File: config.mk
export PLATFORM = ihp-sg13g2
export DESIGN_NAME = descrambler_64bit
export DESIGN_NICKNAME = d
export VERILOG_FILES = /design/src/rtl/descrambler_64bit.sv
export SDC_FILE = /design/constraint.sdc
export NUM_CORES = 1
export LEC_CHECK = 0
export BUFFER_PORTS_ARGS = -buffer_cell sg13g2_buf_4
export CAP_MARGIN = 20
export CORE_ASPECT_RATIO = 1.75
export CORE_MARGIN = 22
export CORE_UTILIZATION = 35
export DETAILED_ROUTE_END_ITERATION = 8
export GPL_TIMING_DRIVEN = 0
export PLACE_DENSITY = 0.56
export REMOVE_ABC_BUFFERS = 1
export SLEW_MARGIN = 25
export SYNTH_ARGS = -nofsm -noshare
export SYNTH_HDL_FRONTEND = slang
export SYNTH_SLANG_ARGS = --single-unit
File: constraint.sdc
create_clock -name CLK -period 1.4 [get_ports CLK]
set_clock_uncertainty 0.15 [all_clocks]
set_input_delay 0.07 -clock CLK [delete_from_list [all_inputs] [get_ports CLK]]
set_output_delay 0.07 -clock CLK [all_outputs]
set_load 0.01 [all_outputs]
File: src/rtl/descrambler_64bit.sv
// Receive-side 64b/66b self-synchronising descrambler (x^58 + x^39 + 1) with a
// one-deep registered output stage and sync-header block-lock tracking.
module descrambler_64bit #(
   parameter bit          REVERSE  = 1'b0,
   parameter logic [63:0] SEED     = 64'hFFFF_FFFF_FFFF_FFC0,
   parameter int unsigned LOCK_CNT = 64,
   parameter int unsigned BAD_CNT  = 16
) (
   input  logic        CLK,
   input  logic        RST_N,
   input  logic [63:0] s_data,
   input  logic [1:0]  s_hdr,
   input  logic        s_valid,
   output logic        s_ready,
   output logic [63:0] m_data,
   output logic [1:0]  m_hdr,
   output logic        m_hdr_err,
   output logic        m_hist_ok,
   output logic        m_valid,
   input  logic        m_ready,
   output logic        block_lock
);

   typedef enum logic {HUNT, LOCKED} lock_state_t;

   localparam logic [9:0] LOCK_TGT = 10'(LOCK_CNT);
   localparam logic [6:0] BAD_TGT  = 7'(BAD_CNT);

   logic [63:0]  hist_q, hist_d;
   logic         hist_loaded_q, hist_loaded_d;
   logic [63:0]  m_data_q, m_data_d;
   logic [1:0]   m_hdr_q, m_hdr_d;
   logic         m_hdr_err_q, m_hdr_err_d;
   logic         m_hist_ok_q, m_hist_ok_d;
   logic         m_valid_q, m_valid_d;
   lock_state_t  state_q, state_d;
   logic [9:0]   good_cnt_q, good_cnt_d;
   logic [6:0]   bad_cnt_q, bad_cnt_d;
   logic [5:0]   win_cnt_q, win_cnt_d;

   logic [63:0]  d_word;
   logic [127:0] x_bits;
   logic [63:0]  desc_word;
   logic [63:0]  out_word;
   logic         accept;
   logic         hdr_bad;
   logic [9:0]   good_inc;
   logic [6:0]   bad_inc;

   assign s_ready = !m_valid_q || m_ready;
   assign accept  = s_valid && s_ready;
   assign hdr_bad = (s_hdr == 2'b00) || (s_hdr == 2'b11);

   // X = {d, hist}: taps 39 and 58 bits back fall into hist for the low bits of d
   always_comb begin
      d_word    = '0;
      desc_word = '0;
      out_word  = '0;
      for (int k = 0; k < 64; k++) begin
         d_word[k] = REVERSE ? s_data[63-k] : s_data[k];
      end
      x_bits = {d_word, hist_q};
      for (int k = 0; k < 64; k++) begin
         desc_word[k] = x_bits[64+k] ^ x_bits[25+k] ^ x_bits[6+k];
      end
      for (int k = 0; k < 64; k++) begin
         out_word[k] = REVERSE ? desc_word[63-k] : desc_word[k];
      end
   end

   always_comb begin
      hist_d        = hist_q;
      hist_loaded_d = hist_loaded_q;
      m_data_d      = m_data_q;
      m_hdr_d       = m_hdr_q;
      m_hdr_err_d   = m_hdr_err_q;
      m_hist_ok_d   = m_hist_ok_q;
      m_valid_d     = m_valid_q;
      if (accept) begin
         hist_d        = d_word;
         hist_loaded_d = 1'b1;
         m_data_d      = out_word;
         m_hdr_d       = s_hdr;
         m_hdr_err_d   = hdr_bad;
         m_hist_ok_d   = hist_loaded_q;
         m_valid_d     = 1'b1;
      end else if (m_ready) begin
         m_valid_d = 1'b0;
      end
   end

   // Counters stay bounded by the thresholds: each reaching its target clears it
   always_comb begin
      state_d    = state_q;
      good_cnt_d = good_cnt_q;
      bad_cnt_d  = bad_cnt_q;
      win_cnt_d  = win_cnt_q;
      good_inc   = good_cnt_q + 10'd1;
      bad_inc    = bad_cnt_q + {6'd0, hdr_bad};
      if (accept) begin
         case (state_q)
            HUNT: begin
               if (hdr_bad) begin
                  good_cnt_d = '0;
               end else if (good_inc >= LOCK_TGT) begin
                  state_d    = LOCKED;
                  good_cnt_d = '0;
                  bad_cnt_d  = '0;
                  win_cnt_d  = '0;
               end else begin
                  good_cnt_d = good_inc;
               end
            end
            LOCKED: begin
               win_cnt_d = win_cnt_q + 6'd1;
               if (bad_inc >= BAD_TGT) begin
                  state_d    = HUNT;
                  good_cnt_d = '0;
                  bad_cnt_d  = '0;
                  win_cnt_d  = '0;
               end else if (win_cnt_q == 6'd63) begin
                  bad_cnt_d = '0;
               end else begin
                  bad_cnt_d = bad_inc;
               end
            end
            default: state_d = HUNT;
         endcase
      end
   end

   always_ff @(posedge CLK or negedge RST_N) begin
      if (!RST_N) begin
         hist_q        <= SEED;
         hist_loaded_q <= 1'b0;
         m_data_q      <= '0;
         m_hdr_q       <= '0;
         m_hdr_err_q   <= 1'b0;
         m_hist_ok_q   <= 1'b0;
         m_valid_q     <= 1'b0;
         state_q       <= HUNT;
         good_cnt_q    <= '0;
         bad_cnt_q     <= '0;
         win_cnt_q     <= '0;
      end else begin
         hist_q        <= hist_d;
         hist_loaded_q <= hist_loaded_d;
         m_data_q      <= m_data_d;
         m_hdr_q       <= m_hdr_d;
         m_hdr_err_q   <= m_hdr_err_d;
         m_hist_ok_q   <= m_hist_ok_d;
         m_valid_q     <= m_valid_d;
         state_q       <= state_d;
         good_cnt_q    <= good_cnt_d;
         bad_cnt_q     <= bad_cnt_d;
         win_cnt_q     <= win_cnt_d;
      end
   end

   assign m_data     = m_data_q;
   assign m_hdr      = m_hdr_q;
   assign m_hdr_err  = m_hdr_err_q;
   assign m_hist_ok  = m_hist_ok_q;
   assign m_valid    = m_valid_q;
   assign block_lock = (state_q == LOCKED);

endmodule

# After elaboration in Yosys (flattened, before gate mapping)
# Index checks and enable logic that the tools add are counted.
[word_totals] ff_bits=158 inputBits=70 wordCells=177 output_inout_bits=71
[classes] eq_ne=5 reduce_logical=8 n_mux=19 order_cmp=2 bitwise_logic=129 add_sub_neg=3
[ops] operator="XOR 1 bit" n=128
[ops] operator="2-to-1 mux 10 bit" n=3
[ops] operator="2-to-1 mux 7 bit" n=4
[ops] operator="one-hot mux 10 bit (2 select lines)" n=1
[ops] operator="2-to-1 mux 6 bit" n=3
[ops] operator="one-hot mux 7 bit (2 select lines)" n=1
[ops] operator="one-hot mux 6 bit (2 select lines)" n=1
[ops] operator="adder 10 x 1 -> 10 bit, second input constant" n=1
[ops] operator=">= comparator 10 x 7 -> 1 bit, second input constant" n=1
[ops] operator="adder 7 x 1 -> 7 bit" n=1
[ops] operator=">= comparator 7 x 5 -> 1 bit, second input constant" n=1
[ops] operator="adder 6 x 1 -> 6 bit, second input constant" n=1
[ops] operator="== test 6 bit, second input constant" n=1
[ops] operator="2-to-1 mux 1 bit" n=5
[ops] operator="!= test 2 bit, second input constant" n=2
[ops] operator="AND reduction 3 bit" n=1
[ops] operator="== test 2 bit, second input constant" n=1
[ops] operator="zero test 2 bit" n=1
[ops] operator="logical OR 1 bit" n=2
[ops] operator="!= test 2 x 1 -> 1 bit, second input constant" n=1
[ops] operator="one-hot mux 1 bit (2 select lines)" n=1
[ops] operator="AND reduction 2 bit" n=1
[ops] operator="nonzero test 2 bit" n=1
[ops] operator="logical AND 1 bit" n=1
[ops] operator="other kinds (2)" n=2

# Longest topological paths before layout
# Gate-level depths: netlist of the first run.
[logic_depth] depth_word=6 ltp_mapped=9 ltp_nobuf=5

# Least setup slack after synthesis of the first run
# Ideal clock, no wire load.
[synth_path] path_kind="register to register" start="register m_valid_q, in the netlist m_valid" end="register m_hdr_q[1], in the netlist m_hdr[1]" slack_ns=0.170 path_buffers=4 setup_time_ns=0.122 period_less_slack_ns=1.230 required_ns=1.128 t_arrival_ns=0.958 path_stages_with_launch=9 path_cell_list="dfrbpq_1 nor2b_1 buf_2 inv_2 nand2_1 buf_2 buf_8 buf_2 mux2_1"
[synth_between] elab_chain_len=3
[synth_lines] item="start: declaration" line="35" rtl="logic m_valid_q, m_valid_d;"
[synth_lines] item="start signal: assignment" line="152" rtl="m_valid_q <= m_valid_d;"
[synth_lines] item="zero test 1 bit" line="50" rtl="assign s_ready = !m_valid_q || m_ready;"
[synth_lines] item="logical OR 1 bit" line="50"
[synth_lines] item="via s_ready" line="14" rtl="output logic s_ready,"
[synth_lines] item="logical AND 1 bit" line="51" rtl="assign accept = s_valid && s_ready;"
[synth_lines] item="end signal: assignment" line="149" rtl="m_hdr_q <= m_hdr_d;"
[synth_lines] item="end: declaration" line="32" rtl="logic [1:0] m_hdr_q, m_hdr_d;"
# The timed path passes the listed nets, and every way through them passes these cells.
# A chain may end at the register's enable or synchronous reset.

# Worst setup path in the final report of the first run
[layout_path] start="register m_valid_q, in the netlist m_valid" end="register bad_cnt_q[2]"
[layout_between] elab_chain_len=4
[layout_lines] item="zero test 1 bit" line="50"
[layout_lines] item="logical OR 1 bit" line="50"
[layout_lines] item="logical AND 1 bit" line="51"
[layout_lines] item="AND reduction 3 bit (no line)"
[layout_lines] item="end signal: assignment" line="155" rtl="bad_cnt_q <= bad_cnt_d;"
[layout_lines] item="end: declaration" line="38" rtl="logic [6:0] bad_cnt_q, bad_cnt_d;"
# No other way between the ends.

==> metrics.txt, run 1 <==
violation count after the first detailed-routing iteration=238; Well-Tap Cells=0; combinational share of power=14.6%; Max Fanout on Critical Path=6; final instance count without filler cells=979; fraction of power consumed by the clock network=35.9%; fraction of power spent switching nets=20.0%; total half-perimeter wirelength after legalization and detailed placement=21200 um; layout cell share with drive strength beyond 1=22.1%; Hold Crit Start=s_data[33]; die area=54100 um^2; clock-pin transition on the worst setup and hold timing paths=30 ps; violations in the final reports=max-fanout violations; beginning of the worst register-to-register path=m_valid$_DFFE_PN0P_; post-synthesis instance total=654; RD Place Congestion=0.531; number of clock sinks=145; number of hold violations in the final report=0; Pins Over Slew Limit=0; layout overhead on the synthesized area=42.1%; Detail Route Antenna Nets=0; y dimension of the die=292 um; total power=13.8 mW; number of antenna violations at the first check in global routing=0; crit end category=flip-flop; Post-Place Setup Slack=-611 ps; CTS tree=done; power dissipated by switching net loads=2.75 mW; outcome=complete, but fails checks; Yosys warning total=1; Maximum Capacitance Violations=0; cell type with the highest occurrence count on the critical path=buf_1; leakage power=1240 nW; post-route DRC violation count=0; slowest cell delay on critical path=280 ps; Max-Slew Margin vs Limit=86.8%; cell chain of the critical path=nor2b_2 -> buf_1 -> buf_1 -> buf_1 -> buf_1 -> nor4_1 -> xnor2_1 -> nor2_1; overall global routing resource usage=6.95%; portion of the post-synthesis area used by sequential elements=57.9%; post-detailed-route via-to-cell ratio=5.72; Setup-failing EPs final=0; library cell used as clock root buffer=buf_8; period utilisation layout=96.0%; startpoint type of the worst setup path=flip-flop; Power per Cell Area=790 nW/um^2; width of the die=186 um; setup slack after layout=56.2 ps; global-route wire length before repair=42300 um; average size of a mapped cell=18.8 um^2; drt total wl=27700 um; Max Buffers Root-to-Sink=3; crit path kind=flip-flop to flip-flop; post-synthesis cell type count=26; total number of vias=5604; starting density of the core=35.4%; CTS H-tree depth=5; worst-case vdd ir drop=8230 uV; final critical path time including I/O delays and setup=1340 ps; global route overflow=0; nets@finish=1036; Core Region=34700 um^2; clock network latency to the later pin of the worst-skew pair=370 ps; total standard cell area after synthesis=12300 um^2; critical path startpoint=m_valid$_DFFE_PN0P_; Crit-path slowest cell=nor4_1; number of antenna diodes=0; number of buffers created by CTS=49; count of input and output buffers=140; Post-Route Utilization=50.3%; number of standard-cell rows in the floorplan=65; boundary pin count=141; Reg power frac=49.5%; Seq cells post-synth=145; max-fanout violation count=1; first drt pass iteration count=4; achievable frequency=744 MHz; vias in the first global route=5936; Routed wire per std cell=28.3 um; pin slew with the least headroom to its limit=331 ps; Cells after DPL=834; pin count of the biggest net entering global routing=17; path type of the worst min-delay path=input port to flip-flop; cell-internal power=11.0 mW; Arrival @ worst endpoint=1450 ps; Worst Path Required=1510 ps
[sequential cells by signal, indices dropped and copies added, names as in the netlist]
name / count
good_cnt_q: 6
m_data: 64
m_hdr_err: 1
m_valid: 1
hist_loaded_q: 1
win_cnt_q: 6
hist_q: 58
bad_cnt_q: 4
m_hist_ok: 1
m_hdr: 2
block_lock: 1
[cell usage after synthesis]
master      n  share of area, %
buf_4       2              0.24
nand2b_1    1             0.074
mux2_1      3              0.44
xnor2_1    87                10
buf_2      30               2.2
xor2_1     46               5.4
nand3b_1    1              0.10
a21oi_1     7              0.52
buf_1       3              0.18
nor2_1      7              0.41
dfrbpq_1  145                58
o21ai_1   138                10
nor4_1      4              0.36
nand3_1     7              0.52
a22oi_1     2              0.18
nand2_1   133               7.9
nor2b_1     2              0.15
a221oi_1    4              0.47
and2_1      4              0.30
and4_1      3              0.36
buf_8       1              0.19
inv_2       1             0.059
nor3_1      1             0.074
or3_1       4              0.41
inv_1      13              0.58
nand4_1     5              0.44
[area by class of cell]
cell class,instances,area [um^2]
multi-input combinational,459,4740
clock buffer,49,1500
timing repair buffer,297,3920
inverter,14,81.6
sequential,145,7110
clock inverter,15,81.6
fill,1912,17200
[repair_timing]
item / 4_1_cts / 5_1_grt
setup endpoints to repair: 142 / 107
hold endpoints to repair: 143 / 0
pin swaps: 1 / 2
gates resized for setup: 16 / 22
hold buffers: 68 / 0
setup buffers: 4 / 9
[cell usage in the layout, fill, tap and decap left out, types with 2 or more instances in the layout]
cell type,instances
xor2_1,46
o21ai_1,138
inv_1,28
nand3_1,7
buf_8,37
buf_2,14
nand4_1,5
or3_1,4
dfrbpq_1,144
mux2_1,3
buf_4,145
and2_1,4
nand2_1,132
buf_16,16
a22oi_1,2
buf_1,66
a21oi_1,7
nor4_1,4
xnor2_1,87
nor2_1,7
a221oi_1,4
and4_1,3
dlygate4sd3_1,68
[worst max-delay path, delay by kind of cell (launching register included)]
kind	cells	cell delay (ps)
buf+inv	4	320
simple gates	3	430
xor+xnor	1	150
flops	1	190
[path summary, 6_finish.rpt]
kind,slack (ps),endpoint,cells after the start
min in group asynchronous,130,m_data[62]$_DFFE_PN0P_,3
worst min register to register,130,m_data[6]$_DFFE_PN0P_,2
worst max-delay path,60,bad_cnt_q[2]$_DFFE_PN0P_,8
worst max register to register,60,bad_cnt_q[2]$_DFFE_PN0P_,8
worst min-delay path,80,hist_q[33]$_DFFE_PN1P_,3
max in group asynchronous,570,m_data[7]$_DFFE_PN0P_,4
[routing by layer]
layer,global-route usage [%],wire [um],vias up
Metal1,-,-,2935
Metal2,18.5,16000,2615
Metal3,10.2,11400,54
Metal4,0,291,0
Metal5,0,0,-
[logic make-up (layout without fill, tap and decap cells)]
logic type,Yosys count,count (layout),share of synthesized area (%)
multiplexers,3,3,0.444
buffers and inverters,50,375,3.46
XOR/XNOR,133,133,15.7
flip-flops,145,145,57.9
AND/OR/NAND/NOR,172,172,11.1
AO/OA/AOI/OAI,151,151,11.4
[power groups by stage]
stage                     combinational [mW]  clock [mW]  sequential (mW)
final                                   2.01        4.94             6.82
after global routing                    2.21        5.19             6.88
after CTS                               2.02        5.01             6.83
after detailed placement                1.88           0             6.86
after global placement                  1.93           0             6.85
after floorplan                        0.836           0             6.87
[stage by stage]
stage                     instance area (um^2)  setup TNS [ps]  hold slack (ps)
final                                    17400               0             77.1
after floorplan                          11900         -445480             1.37
after global placement                   14000         -677430             82.8
after global routing                     17400           -86.0             50.4
after detailed placement                 14500          -48090             83.3
after CTS                                17300               0             37.4
No activity file was read; power rests on OpenSTA's default activity.
==> run 2: changes to the inputs <==
- RECOVER_POWER: not set -> 50
==> metrics.txt, run 2 (synthesis results as in run 1) <==
clock network latency to the later pin of the worst-skew pair=370 ps (about the same); number of hold violations in the final report=0 (unchanged); count of fill cells added during filler insertion=1912 (unchanged); sequential standard cell area=7110 um^2 (unchanged); Routed wire per std cell=28.3 um (about the same); violation count after the first detailed-routing iteration=238 (unchanged); fraction of power spent switching nets=19.9% (-0.032 points); crit path kind=flip-flop to flip-flop; CTS H-tree depth=5 (unchanged); number of antenna violations at the first check in global routing=0 (unchanged); y dimension of the die=292 um (unchanged); pin slew with the least headroom to its limit=320 ps (-11.2 ps); power dissipated by switching net loads=2.74 mW (-0.21%); Maximum Capacitance Violations=0 (unchanged); post-route DRC violation count=0 (unchanged); Max-Slew Margin vs Limit=87.3% (+0.45 points); global-route wire length before repair=42300 um (unchanged); fraction of power consumed by the clock network=35.9% (about the same); Pins Over Slew Limit=0 (unchanged); Power per Cell Area=790 nW/um^2 (about the same); library cell used as clock root buffer=buf_8; achievable frequency=743 MHz (-0.14%); Detail Route Antenna Nets=0 (unchanged); CTS tree=done; Arrival @ worst endpoint=1450 ps (about the same); crit end category=flip-flop; final instance count without filler cells=979 (unchanged); number of antenna diodes=0 (unchanged); max-fanout violation count=1 (unchanged); number of standard-cell rows in the floorplan=65 (unchanged); leakage power=1240 nW (about the same); number of buffers created by CTS=49 (unchanged); clock-pin transition on the worst setup and hold timing paths=30 ps (about the same); layout cell share with drive strength beyond 1=22.0% (-0.10 points); overall global routing resource usage=6.95% (unchanged); Well-Tap Cells=0 (unchanged); boundary pin count=141 (unchanged); width of the die=186 um (unchanged); layout overhead on the synthesized area=42.1% (about the same); cell-internal power=11.0 mW (about the same); nets@finish=1036 (unchanged); worst-case vdd ir drop=8230 uV (about the same); number of clock sinks=145 (unchanged); post-detailed-route via-to-cell ratio=5.73 (about the same); path type of the worst min-delay path=input port to flip-flop; violations in the final reports=max-fanout violations; first drt pass iteration count=4 (unchanged); pin count of the biggest net entering global routing=17 (unchanged); outcome=complete, but fails checks; final critical path time including I/O delays and setup=1350 ps (+1.87 ps); die area=54100 um^2 (unchanged); RD Place Congestion=0.531 (unchanged); Worst Path Required=1510 ps (about the same); Reg power frac=49.5% (about the same); Largest register FFs=64 (unchanged); drt total wl=27700 um (about the same); count of input and output buffers=140 (unchanged); startpoint type of the worst setup path=flip-flop; Setup-failing EPs final=0 (unchanged); period utilisation layout=96.1% (+0.13 points); total number of vias=5606 (+0.036%); area occupied by multi-input gates=4740 um^2 (unchanged); global route overflow=0 (unchanged); Core Region=34700 um^2 (unchanged); Cells after DPL=834 (unchanged); total half-perimeter wirelength after legalization and detailed placement=21200 um (unchanged); total negative slack for setup checks=0 ps (unchanged); Post-Route Utilization=50.3% (about the same); Max Fanout on Critical Path=6 (unchanged); commonest cells after routing, fill and taps aside=dfrbpq_1 (144), buf_4 (144), o21ai_1 (138), nand2_1 (132), xnor2_1 (87); vias in the first global route=5936 (unchanged); Max Buffers Root-to-Sink=3 (unchanged); combinational share of power=14.6% (about the same); starting density of the core=35.4% (unchanged)
run 2: cell types whose count changed in the layout (fill, tap and decap cells not counted):
cell,delta
buf_1,+1
buf_4,-1
run 2: metal layers:
layer   track usage [%]  part of all wire, %  vias up  wire length (um)
Metal3             10.2                   41       50             11400
Metal4                0                 0.96        0               267
Metal1                -                    -     2937                 -
Metal5                0                    0        -                 0
Metal2             18.5                   58     2619             16000
run 2: power by group through the flow:
stage	clock network (mW)	logic [mW]	registers (mW)
2_1_floorplan	0	0.836	6.87
3_5_place_dp	0	1.88	6.86
6_report	4.94	2.01	6.82
3_3_place_gp	0	1.93	6.85
4_1_cts	5.01	2.02	6.83
5_1_grt	5.19	2.21	6.88
run 2: stage by stage:
stage          hold WS (ps)  cell area [um^2]  setup WS (ps)  power (mW)
3_5_place_dp           83.3             14500           -611        8.74
6_report               77.1             17400           54.3        13.8
5_1_grt                50.4             17400          -19.4        14.3
3_3_place_gp           82.8             14000          -5340        8.79
2_1_floorplan          1.37             11900          -3460        7.71
4_1_cts                37.4             17300           1.03        13.9
run 2: path summary, 6_finish.rpt:
check | start | end | slack [ps] | depth (start not counted)
max in group asynchronous | RST_N | m_data[7]$_DFFE_PN0P_ | 510 | 4
setup / recovery | m_valid$_DFFE_PN0P_ | bad_cnt_q[2]$_DFFE_PN0P_ | 50 | 8
hold reg to reg | m_data[6]$_DFFE_PN0P_ | m_data[6]$_DFFE_PN0P_ | 130 | 2
min in group asynchronous | RST_N | m_data[62]$_DFFE_PN0P_ | 200 | 3
setup reg to reg | m_valid$_DFFE_PN0P_ | bad_cnt_q[2]$_DFFE_PN0P_ | 50 | 8
hold / removal | s_data[33] | hist_q[33]$_DFFE_PN1P_ | 80 | 3
run 2: cell type report:
type	count	area share [%]
Timing Repair Buffer	297	22.4
Clock inverter	15	0.469
Inverter	14	0.469
Clock buffer	49	8.63
Sequential cell	145	40.8
Multi-Input combinational cell	459	27.2
run 2: repair_timing:
action,CTS,global route
resized for setup,16,22
pin swaps,1,2
hold buffers,68,0
setup buffers,4,9
setup endpoints to repair,142,107
endpoints found under the hold margin,143,0
run 2: worst max-delay path, stage by stage, from the launching register on:
cell      delay, ps
dfrbpq_2        190
nor2b_2         100
buf_1            70
buf_1            60
buf_1            60
buf_1           130
nor4_1          280
xnor2_1         150
nor2_1           50
==> run 3: changes to the inputs <==
- MAX_ROUTING_LAYER: not set -> Metal4
==> metrics.txt, run 3 (synthesis results as in run 1) <==
outcome=complete, but fails checks; violations in the final reports=max-fanout violations; number of hold violations in the final report=0 (unchanged); Post-Route Utilization=50.3% (+0.084 points); Pins Over Slew Limit=0 (unchanged); Core Region=34700 um^2 (unchanged); clock network latency to the later pin of the worst-skew pair=370 ps (about the same); y dimension of the die=292 um (unchanged); number of clock sinks=145 (unchanged); Arrival @ worst endpoint=1430 ps (-20 ps); Reg-to-Reg End=bad_cnt_q[3]$_DFFE_PN0P_; Well-Tap Cells=0 (unchanged); cell area after layout=17500 um^2 (+0.17%); total half-perimeter wirelength after legalization and detailed placement=21200 um (unchanged); number of standard-cell rows in the floorplan=65 (unchanged); total Metal4 wirelength after detailed routing=225 um (-16%); area post-placement=14500 um^2 (unchanged); Hold Path Cell Cnt=3 (unchanged); path type of the worst min-delay path=input port to flip-flop; sequential standard cell area=7110 um^2 (unchanged); Max Fanout on Critical Path=6 (unchanged); post-detailed-route via-to-cell ratio=5.71 (-0.33%); R2R cell count=5 (-3); global route overflow=0 (unchanged); vias in the first global route=5990 (+0.91%); CTS H-tree depth=5 (unchanged); Crit-path slowest cell=and4_1; Worst Hold Path EP=hist_q[33]$_DFFE_PN1P_; pin count of the biggest net entering global routing=17 (unchanged); number of gates on the worst path with buffers counted=5 (-3); starting density of the core=35.4% (unchanged); Metal2 wire length=16000 um (about the same); Hold Crit Start=s_data[33]; area occupied by multi-input gates=4760 um^2 (+0.31%); cell type group with the largest total delay on the critical path=simple AND/OR/NAND/NOR gates; count of fill cells added during filler insertion=1909 (-0.16%); slowest cell delay on critical path=270 ps (about the same); beginning of the worst register-to-register path=good_cnt_q[0]$_DFFE_PN0P_; post-route DRC violation count=0 (unchanged); drt total wl=27700 um (about the same); commonest cells after routing, fill and taps aside=dfrbpq_1 (144), buf_4 (144), o21ai_1 (138), nand2_1 (132), xnor2_1 (87); die area=54100 um^2 (unchanged); violation count after the first detailed-routing iteration=240 (+0.84%); final instance count without filler cells=981 (+0.20%); worst-case vdd ir drop=8150 uV (-0.94%); final critical path time including I/O delays and setup=1330 ps (-17.9 ps); Setup-failing EPs final=0 (unchanged); layout cell share with drive strength beyond 1=22.1% (+0.16 points); setup slack after layout=72.2 ps (+17.9 ps); pin slew with the least headroom to its limit=313 ps (-6.57 ps); number of buffers created by CTS=49 (unchanged); crit end category=flip-flop; Power per Cell Area=789 nW/um^2 (about the same); Routed wire per std cell=28.3 um (-0.14%); nets@finish=1038 (+0.19%); Max Buffers Root-to-Sink=3 (unchanged); number of antenna violations at the first check in global routing=0 (unchanged); RD Place Congestion=0.659 (+24%); slack of the worst reg-to-reg path=70 ps (+20 ps); critical path buffer and inverter count=1 (-3); crit path kind=flip-flop to flip-flop; total negative slack for setup checks=0 ps (unchanged); Cells after DPL=834 (unchanged); overall global routing resource usage=9.61% (+2.7 points); cell chain of the critical path=and4_1 -> nand4_1 -> a221oi_1 -> buf_2 -> a21oi_1; library cell used as clock root buffer=buf_8; startpoint type of the worst setup path=flip-flop; count of input and output buffers=140 (unchanged); width of the die=186 um (unchanged); leakage power=1240 nW (-0.13%); max-fanout violation count=1 (unchanged); Detail Route Antenna Nets=0 (unchanged); clock-pin transition on the worst setup and hold timing paths=30 ps (about the same); total number of vias=5599 (-0.12%); WHS=78.5 ps (+1.38 ps); achievable frequency=753 MHz (+1.3%); Metal3 Wirelength=11500 um (+0.39%); period utilisation layout=94.8% (-1.3 points); layout overhead on the synthesized area=42.3%; CTS tree=done; Post-Place Setup Slack=-611 ps (unchanged); Worst Path Required=1500 ps (about the same); Maximum Capacitance Violations=0 (unchanged); Max-Slew Margin vs Limit=87.5% (+0.26 points); boundary pin count=141 (unchanged); number of antenna diodes=0 (unchanged); total power=13.8 mW (about the same); first drt pass iteration count=4 (unchanged); global-route wire length before repair=42400 um (+0.22%); Largest register FFs=64 (unchanged)
run 3: changes by cell type in the layout (fill, tap and decap cells not counted), sizes merged:
| cell | before | now |
|---|---|---|
| buf | 278 | 280 |
run 3: final cells by class:
type | count | share of cell area, %
sequential | 145 | 40.7
timing repair buffer | 299 | 22.5
clock buffer | 49 | 8.62
multi-input combinational | 459 | 27.3
clock inverter | 15 | 0.468
inverter | 14 | 0.468
run 3: metal layers:
| metal | global-route usage, % | vias up | part of all wire (%) |
|---|---|---|---|
| Metal1 | - | 2942 | - |
| Metal2 | 18.5 | 2603 | 58 |
| Metal3 | 10.2 | 54 | 41 |
| Metal4 | 0 | 0 | 0.81 |
| Metal5 | - | - | 0 |
run 3: worst max path at each step:
| stage | startpoint | end | slack (ps) |
|---|---|---|---|
| floorplan | m_valid$_DFFE_PN0P_ | bad_cnt_q[0]$_DFFE_PN0P_ | -3460 |
| global placement | m_valid$_DFFE_PN0P_ | bad_cnt_q[2]$_DFFE_PN0P_ | -5340 |
| detailed placement | m_valid$_DFFE_PN0P_ | m_data[53]$_DFFE_PN0P_ | -610 |
| CTS | m_valid$_DFFE_PN0P_ | m_data[50]$_DFFE_PN0P_ | 1 |
| global route | m_valid$_DFFE_PN0P_ | bad_cnt_q[2]$_DFFE_PN0P_ | -10 |
| finish | good_cnt_q[0]$_DFFE_PN0P_ | bad_cnt_q[3]$_DFFE_PN0P_ | 70 |
run 3: worst min-delay path, delay by kind of cell:
family	cells	cell delay, ps
AO/OA/AOI/OAI	1	50
buffers and inverters	2	440
run 3: power by group:
part,switching (mW),internal (mW)
clock network,1.52,3.42
registers,0.330,6.49
logic,0.899,1.12
total,2.75,11.0
run 3: repair_timing:
item / 4_1_cts / 5_1_grt
hold endpoints to repair: 143 / 0
setup buffers: 4 / 11
setup endpoints to repair: 142 / 107
hold buffers: 68 / 0
pin swaps: 1 / 3
resized for setup: 16 / 24
